--- config.mk ---
export PLATFORM = asap7
export DESIGN_NAME = fifo_write_arbiter
export DESIGN_NICKNAME = d
export VERILOG_FILES = /design/src/rtl/fifo_write_arbiter.sv
export SDC_FILE = /design/constraint.sdc
export NUM_CORES = 1
export LEC_CHECK = 0
export BUFFER_PORTS_ARGS = -buffer_cell BUFx2_ASAP7_75t_R
export CORE_MARGIN = 2
export CORE_UTILIZATION = 44
export CORNER = BC
export CTS_CLUSTER_SIZE = 12
export DETAILED_ROUTE_END_ITERATION = 10
export GPL_ROUTABILITY_DRIVEN = 0
export PLACE_DENSITY = 0.85
export SLEW_MARGIN = 5
export SYNTH_ARGS = -nofsm -noshare
export SYNTH_HDL_FRONTEND = slang
export SYNTH_SLANG_ARGS = --single-unit
--- constraint.sdc ---
# times in ps, capacitances in fF
create_clock -name clk -period 420 [get_ports clk]
set_input_delay 21 -clock clk [delete_from_list [all_inputs] [get_ports clk]]
set_output_delay 21 -clock clk [all_outputs]
set_load 2 [all_outputs]
--- src/rtl/fifo_write_arbiter.sv ---
// rtl/fifo_write_arbiter.sv - round-robin, burst-bounded arbiter for the async FIFO write port
module fifo_write_arbiter #(
    parameter int NUM_REQ   = 4,
    parameter int DATA_W    = 8,
    parameter int MAX_BURST = 4
) (
    input  logic                      clk,
    input  logic                      reset,
    input  logic [NUM_REQ-1:0]        req,
    input  logic [NUM_REQ*DATA_W-1:0] req_data,
    input  logic                      full,
    output logic [NUM_REQ-1:0]        grant,
    output logic [NUM_REQ-1:0]        accept,
    output logic                      w_en,
    output logic [DATA_W-1:0]         data_in,
    output logic [15:0]               word_count
);

    localparam int IDX_W = (NUM_REQ > 1) ? $clog2(NUM_REQ) : 1;
    localparam int CNT_W = (MAX_BURST > 1) ? $clog2(MAX_BURST) : 1;

    typedef enum logic {S_IDLE, S_BURST} state_t;

    state_t             r_state, w_next_state;
    logic [NUM_REQ-1:0] r_grant, w_next_grant;
    logic [IDX_W-1:0]   r_last, w_next_last;
    logic [CNT_W-1:0]   r_cnt, w_next_cnt;
    logic [15:0]        r_word_count;

    logic               w_pick_valid;
    logic [IDX_W-1:0]   w_pick;
    logic               w_owner_drop;
    logic               w_burst_end;
    logic [DATA_W-1:0]  w_data;
    int                 w_idx;

    // Accept is also gated by reset so nothing reaches the FIFO while reset is held low.
    assign accept     = r_grant & req & {NUM_REQ{~full}} & {NUM_REQ{reset}};
    assign w_en       = |accept;
    assign grant      = r_grant;
    assign data_in    = w_data;
    assign word_count = r_word_count;

    always_comb begin
        w_data = '0;
        for (int i = 0; i < NUM_REQ; i++) begin
            if (r_grant[i]) w_data = w_data | req_data[i*DATA_W +: DATA_W];
        end
    end

    // Search starts one past the last owner so every requester gets a turn.
    always_comb begin
        w_pick_valid = 1'b0;
        w_pick       = '0;
        w_idx        = 0;
        for (int k = 1; k <= NUM_REQ; k++) begin
            w_idx = (int'(r_last) + k) % NUM_REQ;
            if (!w_pick_valid && req[IDX_W'(w_idx)]) begin
                w_pick_valid = 1'b1;
                w_pick       = IDX_W'(w_idx);
            end
        end
    end

    assign w_owner_drop = |(r_grant & ~req);
    assign w_burst_end  = w_en && (r_cnt == CNT_W'(MAX_BURST - 1));

    always_comb begin
        w_next_state = r_state;
        w_next_grant = r_grant;
        w_next_last  = r_last;
        w_next_cnt   = r_cnt;
        case (r_state)
            S_IDLE: begin
                if (w_pick_valid) begin
                    w_next_state = S_BURST;
                    w_next_grant = {{(NUM_REQ-1){1'b0}}, 1'b1} << w_pick;
                    w_next_last  = w_pick;
                    w_next_cnt   = '0;
                end
            end
            S_BURST: begin
                if (w_owner_drop || w_burst_end) begin
                    w_next_state = S_IDLE;
                    w_next_grant = '0;
                    w_next_cnt   = '0;
                end else if (w_en) begin
                    w_next_cnt = r_cnt + CNT_W'(1);
                end
            end
            default: begin
                w_next_state = S_IDLE;
                w_next_grant = '0;
                w_next_cnt   = '0;
            end
        endcase
    end

    always_ff @(posedge clk) begin
        if (!reset) begin
            r_state      <= S_IDLE;
            r_grant      <= '0;
            r_last       <= IDX_W'(NUM_REQ - 1);
            r_cnt        <= '0;
            r_word_count <= '0;
        end else begin
            r_state <= w_next_state;
            r_grant <= w_next_grant;
            r_last  <= w_next_last;
            r_cnt   <= w_next_cnt;
            if (w_en) r_word_count <= r_word_count + 16'd1;
        end
    end

endmodule

==> Implementation_results.wiki, run 1 <==
{| class="wikitable"
! Metric !! Value
|-
| Result of the run || finished, final reports clean
|-
| Rel. slew slack || 69.5%
|-
| P_int || 0.136 mW
|-
| Crit path required time || 399 ps
|-
| Leakage power || 16.5 nW
|-
| Measured slew at the worst slew-check pin || 97.6 ps
|-
| Number of detailed-routing iterations run before antenna repair || 3
|-
| Net count, final || 286
|-
| Count of nets left with antenna violations after detail routing || 0
|-
| Number of setup buffers added after CTS || 0
|-
| Net switching fraction of the power || 32.4%
|-
| CTS sink cnt || 25
|-
| Number of setup violations in the final report || 0
|-
| Clock buffer depth || 2
|-
| Cell with the largest stage delay on the worst path || OAI21x1_ASAP7_75t_R
|-
| Number of buffers inserted during clock tree synthesis || 3
|-
| Arrival time at the worst endpoint || 245 ps
|-
| Post-synthesis sequential element count || 25
|-
| Highest achievable clock rate || 3760 MHz
|-
| Max-cap violation count || 0
|-
| Category of the worst setup path launch point || flip-flop
|-
| Count of standard-cell rows || 25
|-
| Crit end category || primary output
|-
| Wire length of the first global-routing pass || 875 um
|-
| GRT busiest layer || M3
|-
| Total Neg Setup Slack || 0 ps
|-
| Largest net degree at the start of global routing || 24
|-
| Clock slew at reported path FFs || 36 ps
|-
| Diode count || 0
|-
| Switch Pwr || 0.0651 mW
|-
| DRC violations left || 0
|-
| Largest clock skew in the final design || 4.39 ps
|-
| Sequential share of power || 48.6%
|-
| Slew Viols, Final || 0
|-
| Net count after synthesis || 219
|-
| Signed area change from the synthesized netlist to the final layout || 28.5%
|-
| Path class of the lowest-slack min-delay path || primary input to flip-flop
|-
| Number of buffers inserted by hold repair at cts || 0
|-
| Post-Syn Area per Cell || 0.123 sq um
|-
| Placed Instance Area || 28.2 sq um
|-
| Via density per instance || 6.78
|-
| Final Util || 60.1%
|-
| Count of vias placed by the detailed router || 2006
|-
| Clk pwr share || 21.8%
|-
| Synth cell types || 31
|-
| DRT Wirelength || 567 um
|-
| Final std cells w/o fill || 296
|-
| Worst IR Drop VDD || 0.00179 V
|-
| GR Util M3 || 10.6%
|-
| Buffer type at the clock tree root || BUFx2_ASAP7_75t_R
|-
| Die outline height || 11.1 um
|-
| Number of cells after detailed placement || 292
|-
| Sequential element share of the synthesized area || 32.9%
|-
| Global route overflow || 0
|-
| Unrepaired setup endpoints after global routing || false
|-
| DRC violation total after the first TritonRoute iteration || 95
|-
| Aggregate global-route resource usage || 5.43%
|-
| CP peak stage delay || 48 ps
|-
| M4 layer usage reported by global route || 1.53%
|-
| Source-to-sink clock delay at the later pin of the worst-skew pair || 39 ps
|-
| Crit path cell chain || INVx1, AO22x1, OAI21x1, INVx2, BUFx2
|-
| Detailed placer's ending HPWL || 471 um
|-
| Core ar. || 47.4 sq um
|-
| Path type of the worst setup path || flip-flop to primary output
|-
| Avg WL per Cell || 1.92 um
|-
| Final cell area excluding filler cells || 28.5 sq um
|-
| Hold slack final || 6.29 ps
|-
| Hold violation total from the final report || 0
|-
| Die area || 123 sq um
|-
| Summed instance area of the synthesized netlist || 22.2 sq um
|-
| Global-route track usage on M2 || 10.3%
|-
| Gates resized, CTS repair || 0
|-
| Total I/O pin count || 72
|-
| Clock tree from TritonCTS || done
|-
| H-Tree Level Count || 1
|-
| Count of input and output buffers || 71
|-
| Period utilization || 63.3%
|-
| DIE WIDTH || 11.1 um
|-
| Starting utilization of the core area || 46.8%
|-
| Count of synthesis-stage warnings from yosys || 1
|-
| Time the worst path needs with I/O delays and setup || 266 ps
|-
| Layout cell share with drive strength beyond 1 || 43.1%
|-
| Mapped Cells || 180
|-
| Largest fanout on the critical path || 16
|-
| Logic gate share of total power || 29.6%
|-
| Power per unit of standard cell area || 7040 nW/um^2
|-
| Via count of the first global-routing pass || 1843
|}
-- critical path, delay by kind of cell (launching register included) --
family	cells	cell delay, ps
buffers and inverters	3	78
AO/OA/AOI/OAI	2	81
flip-flops	1	44
-- through the flow --
step	total power [mW]	setup slack (ps)
floorplan	0.141	218
CTS	0.201	156
detailed placement	0.161	170
global route	0.206	144
finish	0.201	154
global placement	0.160	174
-- power groups by stage --
stage | Sequential (mW) | Clock (mW) | Combinational (mW)
floorplan | 0.101 | 0 | 0.0406
global placement | 0.101 | 0 | 0.0593
detailed placement | 0.101 | 0 | 0.0597
CTS | 0.0975 | 0.0441 | 0.0598
global route | 0.0979 | 0.0461 | 0.0624
finish | 0.0976 | 0.0437 | 0.0595
-- sequential cells by signal (all words and copies together), names as in the netlist --
register	count
grant	4
r_cnt	2
r_last	2
r_state	1
word_count	16
-- final cells by class --
class / instances / area (sq um)
Clock inverter: 1 / 0.117
Inverter: 33 / 1.47
Sequential cell: 25 / 7.29
Fill cell: 267 / 18.9
Multi-Input combinational cell: 113 / 12.8
Clock buffer: 3 / 0.219
Timing Repair Buffer: 71 / 5.18
Tap cell: 50 / 1.46
-- kinds of logic after synthesis --
kind of cell	Yosys count	share of synthesized area, %
compound gates	60	34.3
xor+xnor	2	1.45
buf+inv	42	9.60
flops	25	32.9
simple gates	51	21.8
-- worst paths after layout --
kind,slack (ps),depth (start not counted),start,end
min reg2reg,43,1,word_count[9],word_count[9]
min,6,2,reset,r_last[1]
max,154,5,grant[3],w_en
max reg2reg,190,6,grant[0],word_count[14]
-- synth_stat cells --
| cell | instances | area share [%] |
|---|---|---|
| INVx1_ASAP7_75t_R | 31 | 6.1 |
| DFFHQNx1_ASAP7_75t_R | 25 | 33 |
| AND3x1_ASAP7_75t_R | 12 | 4.7 |
| NOR2x1_ASAP7_75t_R | 11 | 4.3 |
| AO221x1_ASAP7_75t_R | 10 | 6.6 |
| AO22x1_ASAP7_75t_R | 10 | 5.9 |
| BUFx2_ASAP7_75t_R | 9 | 3.0 |
| OA211x2_ASAP7_75t_R | 8 | 4.2 |
| OAI21x1_ASAP7_75t_R | 7 | 3.7 |
| OR3x1_ASAP7_75t_R | 7 | 2.8 |
| OA21x2_ASAP7_75t_R | 6 | 2.8 |
| AND2x2_ASAP7_75t_R | 5 | 2.0 |
| AO21x1_ASAP7_75t_R | 5 | 2.0 |
| AO32x1_ASAP7_75t_R | 4 | 2.1 |
| AOI21x1_ASAP7_75t_R | 3 | 1.6 |
| NAND2x1_ASAP7_75t_R | 3 | 1.2 |
| AND4x1_ASAP7_75t_R | 2 | 0.92 |
| AOI211x1_ASAP7_75t_R | 2 | 1.6 |
| INVx2_ASAP7_75t_R | 2 | 0.53 |
| NOR3x1_ASAP7_75t_R | 2 | 1.4 |
| OR2x2_ASAP7_75t_R | 2 | 0.79 |
| OR3x4_ASAP7_75t_R | 2 | 1.2 |
| OR4x1_ASAP7_75t_R | 2 | 0.92 |
| OR5x1_ASAP7_75t_R | 2 | 1.1 |
| XNOR2x2_ASAP7_75t_R | 2 | 1.4 |
| AND5x1_ASAP7_75t_R | 1 | 0.53 |
| AO211x2_ASAP7_75t_R | 1 | 1.1 |
| AO21x2_ASAP7_75t_R | 1 | 0.46 |
| AO33x2_ASAP7_75t_R | 1 | 0.66 |
| AOI221x1_ASAP7_75t_R | 1 | 0.92 |
| OA222x2_ASAP7_75t_R | 1 | 0.79 |
-- layer usage --
metal  routed length [um]  share of wire, %
M2                    181                32
M3                    260                46
M4                     45               7.9
M5                     79                14
M6                      0                 0
M7                      0                 0
-- layout by cell type (no fill, tap or decap), types with 3 or more instances in the layout --
cell type / count
NAND2x1_ASAP7_75t_R: 3
NOR2x1_ASAP7_75t_R: 11
AO32x1_ASAP7_75t_R: 4
OA211x2_ASAP7_75t_R: 8
AO22x1_ASAP7_75t_R: 10
OR3x1_ASAP7_75t_R: 7
OA21x2_ASAP7_75t_R: 6
INVx1_ASAP7_75t_R: 31
AOI21x1_ASAP7_75t_R: 3
AND2x2_ASAP7_75t_R: 5
OAI21x1_ASAP7_75t_R: 7
DFFHQNx1_ASAP7_75t_R: 25
AO21x1_ASAP7_75t_R: 5
BUFx2_ASAP7_75t_R: 74
AND3x1_ASAP7_75t_R: 12
AO221x1_ASAP7_75t_R: 10
Note: power is estimated with default switching activity, not from simulation.
==> inputs of run 2 (changes only) <==
==> constraint.sdc (replaced) <==
# times in ps, capacitances in fF
create_clock -name clk -period 270 [get_ports clk]
set_input_delay 13.5 -clock clk [delete_from_list [all_inputs] [get_ports clk]]
set_output_delay 13.5 -clock clk [all_outputs]
set_load 2 [all_outputs]
==> Implementation_results.wiki, run 2 (synthesis results as in run 1) <==
{| class="wikitable"
! Metric !! Value
|-
| Largest clock skew in the final design || 4.37 ps
|-
| Path type of the worst setup path || flip-flop to flip-flop
|-
| Measured slew at the worst slew-check pin || 54.5 ps
|-
| Critical R2R Launch || word_count[0]
|-
| Depth of the most critical reg-to-reg path || 5
|-
| Die area || 123 sq um
|-
| Number of buffers inserted during clock tree synthesis || 3
|-
| Count of input and output buffers || 71
|-
| Unrepaired setup endpoints after global routing || false
|-
| Avg WL per Cell || 1.94 um
|-
| Clock slew at reported path FFs || 33 ps
|-
| Crit end category || flip-flop
|-
| Total Neg Setup Slack || 0 ps
|-
| Via count of the first global-routing pass || 1922
|-
| Worst Min Path Start || reset
|-
| Layout cell share with drive strength beyond 1 || 43.8%
|-
| Hold slack final || 6.10 ps
|-
| Cell with the largest stage delay on the worst path || DFFHQNx1_ASAP7_75t_R
|-
| Slack of the worst reg-to-reg path || 57 ps
|-
| Source-to-sink clock delay at the later pin of the worst-skew pair || 38 ps
|-
| Min-Delay Path Depth || 4
|-
| Path class of the lowest-slack min-delay path || primary input to flip-flop
|-
| Slew Viols, Final || 0
|-
| Number of detailed-routing iterations run before antenna repair || 4
|-
| Worst IR Drop VDD || 0.00269 V
|-
| Largest net degree at the start of global routing || 23
|-
| Terminating pin of the worst hold path || word_count[1]
|-
| Signed area change from the synthesized netlist to the final layout || 30.1%
|-
| DRC violation total after the first TritonRoute iteration || 91
|-
| Power per unit of standard cell area || 11400 nW/um^2
|-
| Clock tree from TritonCTS || done
|-
| Diode count || 0
|-
| Most common cell after layout, fill and taps aside || BUFx2_ASAP7_75t_R
|-
| Crit path cell chain || OR5x1, OR5x1, INVx1, AND5x1, AO21x2
|-
| Number of setup violations in the final report || 0
|-
| Leakage power || 16.9 nW
|-
| Wire length of the first global-routing pass || 911 um
|-
| Largest fanout on the critical path || 6
|-
| DIE WIDTH || 11.1 um
|-
| Detailed placer's ending HPWL || 473 um
|-
| Number of inserted filler cells in the final layout || 277
|-
| Max-cap violation count || 0
|-
| Worst r2r dst || word_count[15]
|-
| Count of nets left with antenna violations after detail routing || 0
|-
| Hold violation total from the final report || 0
|-
| Count of standard-cell rows || 25
|-
| H-Tree Level Count || 1
|-
| Flip-flop count of the largest register after layout || 16
|-
| Global route overflow || 0
|-
| DRT Wirelength || 581 um
|-
| Arrival time at the worst endpoint || 243 ps
|-
| CTS sink cnt || 25
|-
| Number of setup buffers added after CTS || 0
|-
| Most frequent cells in the layout || BUFx2_ASAP7_75t_R (75), INVx1_ASAP7_75t_R (31), DFFHQNx1_ASAP7_75t_R (25), AND3x1_ASAP7_75t_R (12), NOR2x1_ASAP7_75t_R (11)
|-
| Rel. slew slack || 83.0%
|-
| Crit path required time || 300 ps
|-
| Clock buffer depth || 2
|-
| Count of vias placed by the detailed router || 2039
|-
| Source of the critical timing path || word_count[0]
|-
| Category of the worst setup path launch point || flip-flop
|-
| Crit-path most repeated cell || OR5x1_ASAP7_75t_R
|-
| Highest achievable clock rate || 4700 MHz
|-
| Result of the run || finished, final reports clean
|-
| Period utilization || 78.8%
|-
| Time the worst path needs with I/O delays and setup || 213 ps
|-
| Core ar. || 47.4 sq um
|-
| DRC violations left || 0
|-
| Die outline height || 11.1 um
|-
| Net count, final || 289
|-
| Number of cells after detailed placement || 294
|-
| Via density per instance || 6.82
|-
| Final Util || 60.9%
|-
| Buffer type at the clock tree root || BUFx2_ASAP7_75t_R
|-
| Aggregate global-route resource usage || 5.66%
|-
| CP peak stage delay || 56 ps
|-
| Total I/O pin count || 72
|-
| Final std cells w/o fill || 299
|-
| Starting utilization of the core area || 46.8%
|}
[run 2: metrics by stage]
step | cell area, sq um | total power [mW] | setup WS [ps]
final | 28.9 | 0.329 | 57.2
after global routing | 28.9 | 0.340 | 51.1
after CTS | 28.9 | 0.330 | 58.0
after detailed placement | 28.3 | 0.250 | 58.4
after global placement | 28.3 | 0.250 | 62.5
after floorplan | 22.2 | 0.220 | 67.8
[run 2: where the power goes]
part	switching (mW)	internal, mW
clock	0.0433	0.0404
sequential	0.00523	0.147
combinational	0.0478	0.0460
[run 2: worst max path at each step]
stage	endpoint	depth (start not counted)	slack, ps
floorplan	word_count[14]	5	68
global placement	word_count[14]	5	63
detailed placement	word_count[14]	5	58
CTS	word_count[15]	5	58
global route	word_count[15]	5	51
finish	word_count[15]	5	57
[run 2: layout make-up]
type,instances,area (sq um),area share [%]
repair buffers,74,5.42,18.8
multi-input cells,113,12.8,44.2
inverters,33,1.47,5.10
well taps,50,1.46,5.05
flip-flops and latches,25,7.29,25.3
clock buffers,4,0.452,1.57
[run 2: worst max-delay path, delay by kind of cell, from the launching register on]
family,cells,cell delay (ps)
AOI/OAI and AO/OA,1,13
buffers and inverters,1,15
DFF,1,56
and+or+nand+nor,3,120
[run 2: routing by layer]
layer  share of wire [%]  vias up  track usage [%]  routed length, um
M1                     -      792                -                  -
M2                    31     1023             10.9                178
M3                    44      155             10.5                256
M4                   9.8       69             1.79                 57
M5                    15        0             4.63                 89
M6                     0        0                0                  0
M7                     0        -                0                  0
[run 2: repair_timing]
item | CTS | global route
hold endpoints to repair | 3 | 0
resized for setup | 0 | 0
hold buffers | 1 | 0
==> inputs of run 3 (changes only) <==
==> constraint.sdc (replaced) <==
# times in ps, capacitances in fF
create_clock -name clk -period 220 [get_ports clk]
set_input_delay 11 -clock clk [delete_from_list [all_inputs] [get_ports clk]]
set_output_delay 11 -clock clk [all_outputs]
set_load 2 [all_outputs]
==> Implementation_results.wiki, run 3 (synthesis results as in run 1) <==
{| class="wikitable"
! Metric !! Value
|-
| Result of the run || finished, final reports clean
|-
| Clock slew at reported path FFs || 33 ps
|-
| P_int || 0.290 mW
|-
| Largest clock skew in the final design || 4.16 ps
|-
| Switch Pwr || 0.119 mW
|-
| Global route overflow || 0
|-
| Wire length on M2 || 198 um
|-
| DRC violations left || 0
|-
| Logic gate share of total power || 29.4%
|-
| Slew Viols, Final || 0
|-
| Worst r2r dst || word_count[15]
|-
| DRC violation total after the first TritonRoute iteration || 50
|-
| Number of setup violations in the final report || 0
|-
| Max-cap violation count || 0
|-
| Buffer type at the clock tree root || BUFx2_ASAP7_75t_R
|-
| Clk pwr share || 25.3%
|-
| Largest fanout on the critical path || 10
|-
| Source-to-sink clock delay at the later pin of the worst-skew pair || 38 ps
|-
| Number of buffers inserted during clock tree synthesis || 3
|-
| H-Tree Level Count || 1
|-
| Avg WL per Cell || 1.91 um
|-
| Most frequent cells in the layout || BUFx2_ASAP7_75t_R (75), INVx1_ASAP7_75t_R (31), DFFHQNx1_ASAP7_75t_R (25), AND3x1_ASAP7_75t_R (12), NOR2x1_ASAP7_75t_R (11)
|-
| Path type of the worst setup path || flip-flop to primary output
|-
| Crit path cell chain || INVx1, AO22x1, OAI21x1, INVx2, BUFx2
|-
| CP peak stage delay || 44 ps
|-
| Via count of the first global-routing pass || 1862
|-
| Hold violation total from the final report || 0
|-
| Gates resized, CTS repair || 0
|-
| Time the worst path needs with I/O delays and setup || 207 ps
|-
| Flip-flop count of the largest register after layout || 16
|-
| Starting utilization of the core area || 46.8%
|-
| Critical R2R Launch || word_count[3]
|-
| Min-Delay Path Depth || 4
|-
| Terminating pin of the worst hold path || word_count[1]
|-
| Clock buffer depth || 2
|-
| Worst Min Path Start || reset
|-
| Count of vias placed by the detailed router || 2018
|-
| Routed M4 length || 44 um
|-
| Measured slew at the worst slew-check pin || 65.3 ps
|-
| Count of nets left with antenna violations after detail routing || 0
|-
| Category of the worst setup path launch point || flip-flop
|-
| Worst IR Drop VDD || 0.00303 V
|-
| Count of input and output buffers || 71
|-
| Power per unit of standard cell area || 13800 nW/um^2
|-
| Number of detailed-routing iterations run before antenna repair || 2
|-
| Placement-stage worst setup slack || 28.8 ps
|-
| DIE WIDTH || 11.1 um
|-
| Slack of the worst reg-to-reg path || 27 ps
|-
| PnR worst setup slack || 13.1 ps
|-
| Via density per instance || 6.57
|-
| Die outline height || 11.1 um
|-
| Die area || 123 sq um
|-
| Total Neg Setup Slack || 0 ps
|-
| Path class of the lowest-slack min-delay path || primary input to flip-flop
|-
| Highest achievable clock rate || 4830 MHz
|-
| Diode count || 0
|-
| Crit end category || primary output
|-
| Leakage power || 17.8 nW
|-
| Total I/O pin count || 72
|-
| Detailed placer's ending HPWL || 480 um
|-
| Core ar. || 47.4 sq um
|-
| Net switching fraction of the power || 29.1%
|-
| Number of inserted filler cells in the final layout || 269
|-
| Most common cell after layout, fill and taps aside || BUFx2_ASAP7_75t_R
|-
| M3 wire length || 257 um
|-
| Period utilization || 94.1%
|-
| Count of standard-cell rows || 25
|-
| Cell with the largest stage delay on the worst path || DFFHQNx1_ASAP7_75t_R
|-
| Layout cell share with drive strength beyond 1 || 45.5%
|-
| Rel. slew slack || 79.6%
|-
| Clock tree from TritonCTS || done
|-
| Arrival time at the worst endpoint || 196 ps
|-
| Depth of the most critical reg-to-reg path || 5
|-
| Sequential share of power || 45.4%
|-
| DRT Wirelength || 585 um
|-
| Signed area change from the synthesized netlist to the final layout || 33.3%
|-
| Crit path required time || 209 ps
|-
| Unrepaired setup endpoints after global routing || false
|-
| CTS sink cnt || 25
|-
| Aggregate global-route resource usage || 5.71%
|-
| Net count, final || 297
|-
| Largest net degree at the start of global routing || 23
|-
| Wire length of the first global-routing pass || 909 um
|}
## run 3: changes by cell type in the layout (fill, tap and decap cells not counted), sizes merged
cell  before  now
BUF       78   86
## run 3: layout make-up
cell class | instances | area (sq um) | area share, %
multi-input combinational | 113 | 12.8 | 43.2
sequential | 25 | 7.29 | 24.7
timing repair buffer | 82 | 6.12 | 20.7
inverter | 33 | 1.47 | 4.98
tap | 50 | 1.46 | 4.93
clock buffer | 4 | 0.452 | 1.53
## run 3: power groups by stage
stage          clock network, mW  logic [mW]  registers (mW)
2_1_floorplan                  0      0.0775           0.192
3_3_place_gp                   0       0.120           0.192
3_5_place_dp                   0       0.120           0.192
4_1_cts                    0.104       0.121           0.185
5_1_grt                    0.110       0.126           0.186
6_report                   0.103       0.120           0.185
## run 3: critical path: cells and delay by family (launching register included)
kind | cells | cell delay (ps)
flip-flops | 1 | 44
AO/OA/AOI/OAI | 2 | 59
buffers and inverters | 3 | 55
## run 3: through the flow
stage               hold WS [ps]  cells  area [sq um]  total power [mW]  utilization [%]
detailed placement          34.7    302          29.0             0.313             61.3
CTS                         2.65    307          29.6             0.410             62.4
global placement            34.4    302          29.0             0.312             61.3
global route                1.73    307          29.6             0.422             62.4
finish                      2.38    307          29.6             0.409             62.4
floorplan                   16.9    180          22.2             0.270                -
## run 3: repair_timing
item	CTS	global route
hold buffers	1	0
setup buffers	0	0
endpoints found under the hold margin	3	0
## run 3: routing by layer
metal  vias to the layer above  GRT usage (%)  part of all wire, %
M5                           0           4.69                   15
M3                         122           10.4                   44
M6                           0              0                    0
M2                        1023           11.2                   34
M4                          65           1.89                  7.5
M1                         808              -                    -
M7                           -              0                    0
## run 3: how the worst max path moves through the flow
| stage | startpoint | end | slack (ps) | cells past startpoint |
|---|---|---|---|---|
| 3_5_place_dp | word_count[6] | word_count[14] | 29 | 5 |
| 2_1_floorplan | word_count[0] | word_count[14] | 18 | 5 |
| 3_3_place_gp | word_count[3] | word_count[14] | 32 | 5 |
| 5_1_grt | grant[1] | w_en | 2 | 5 |
| 6_report | grant[1] | w_en | 13 | 5 |
| 4_1_cts | grant[1] | w_en | 12 | 5 |
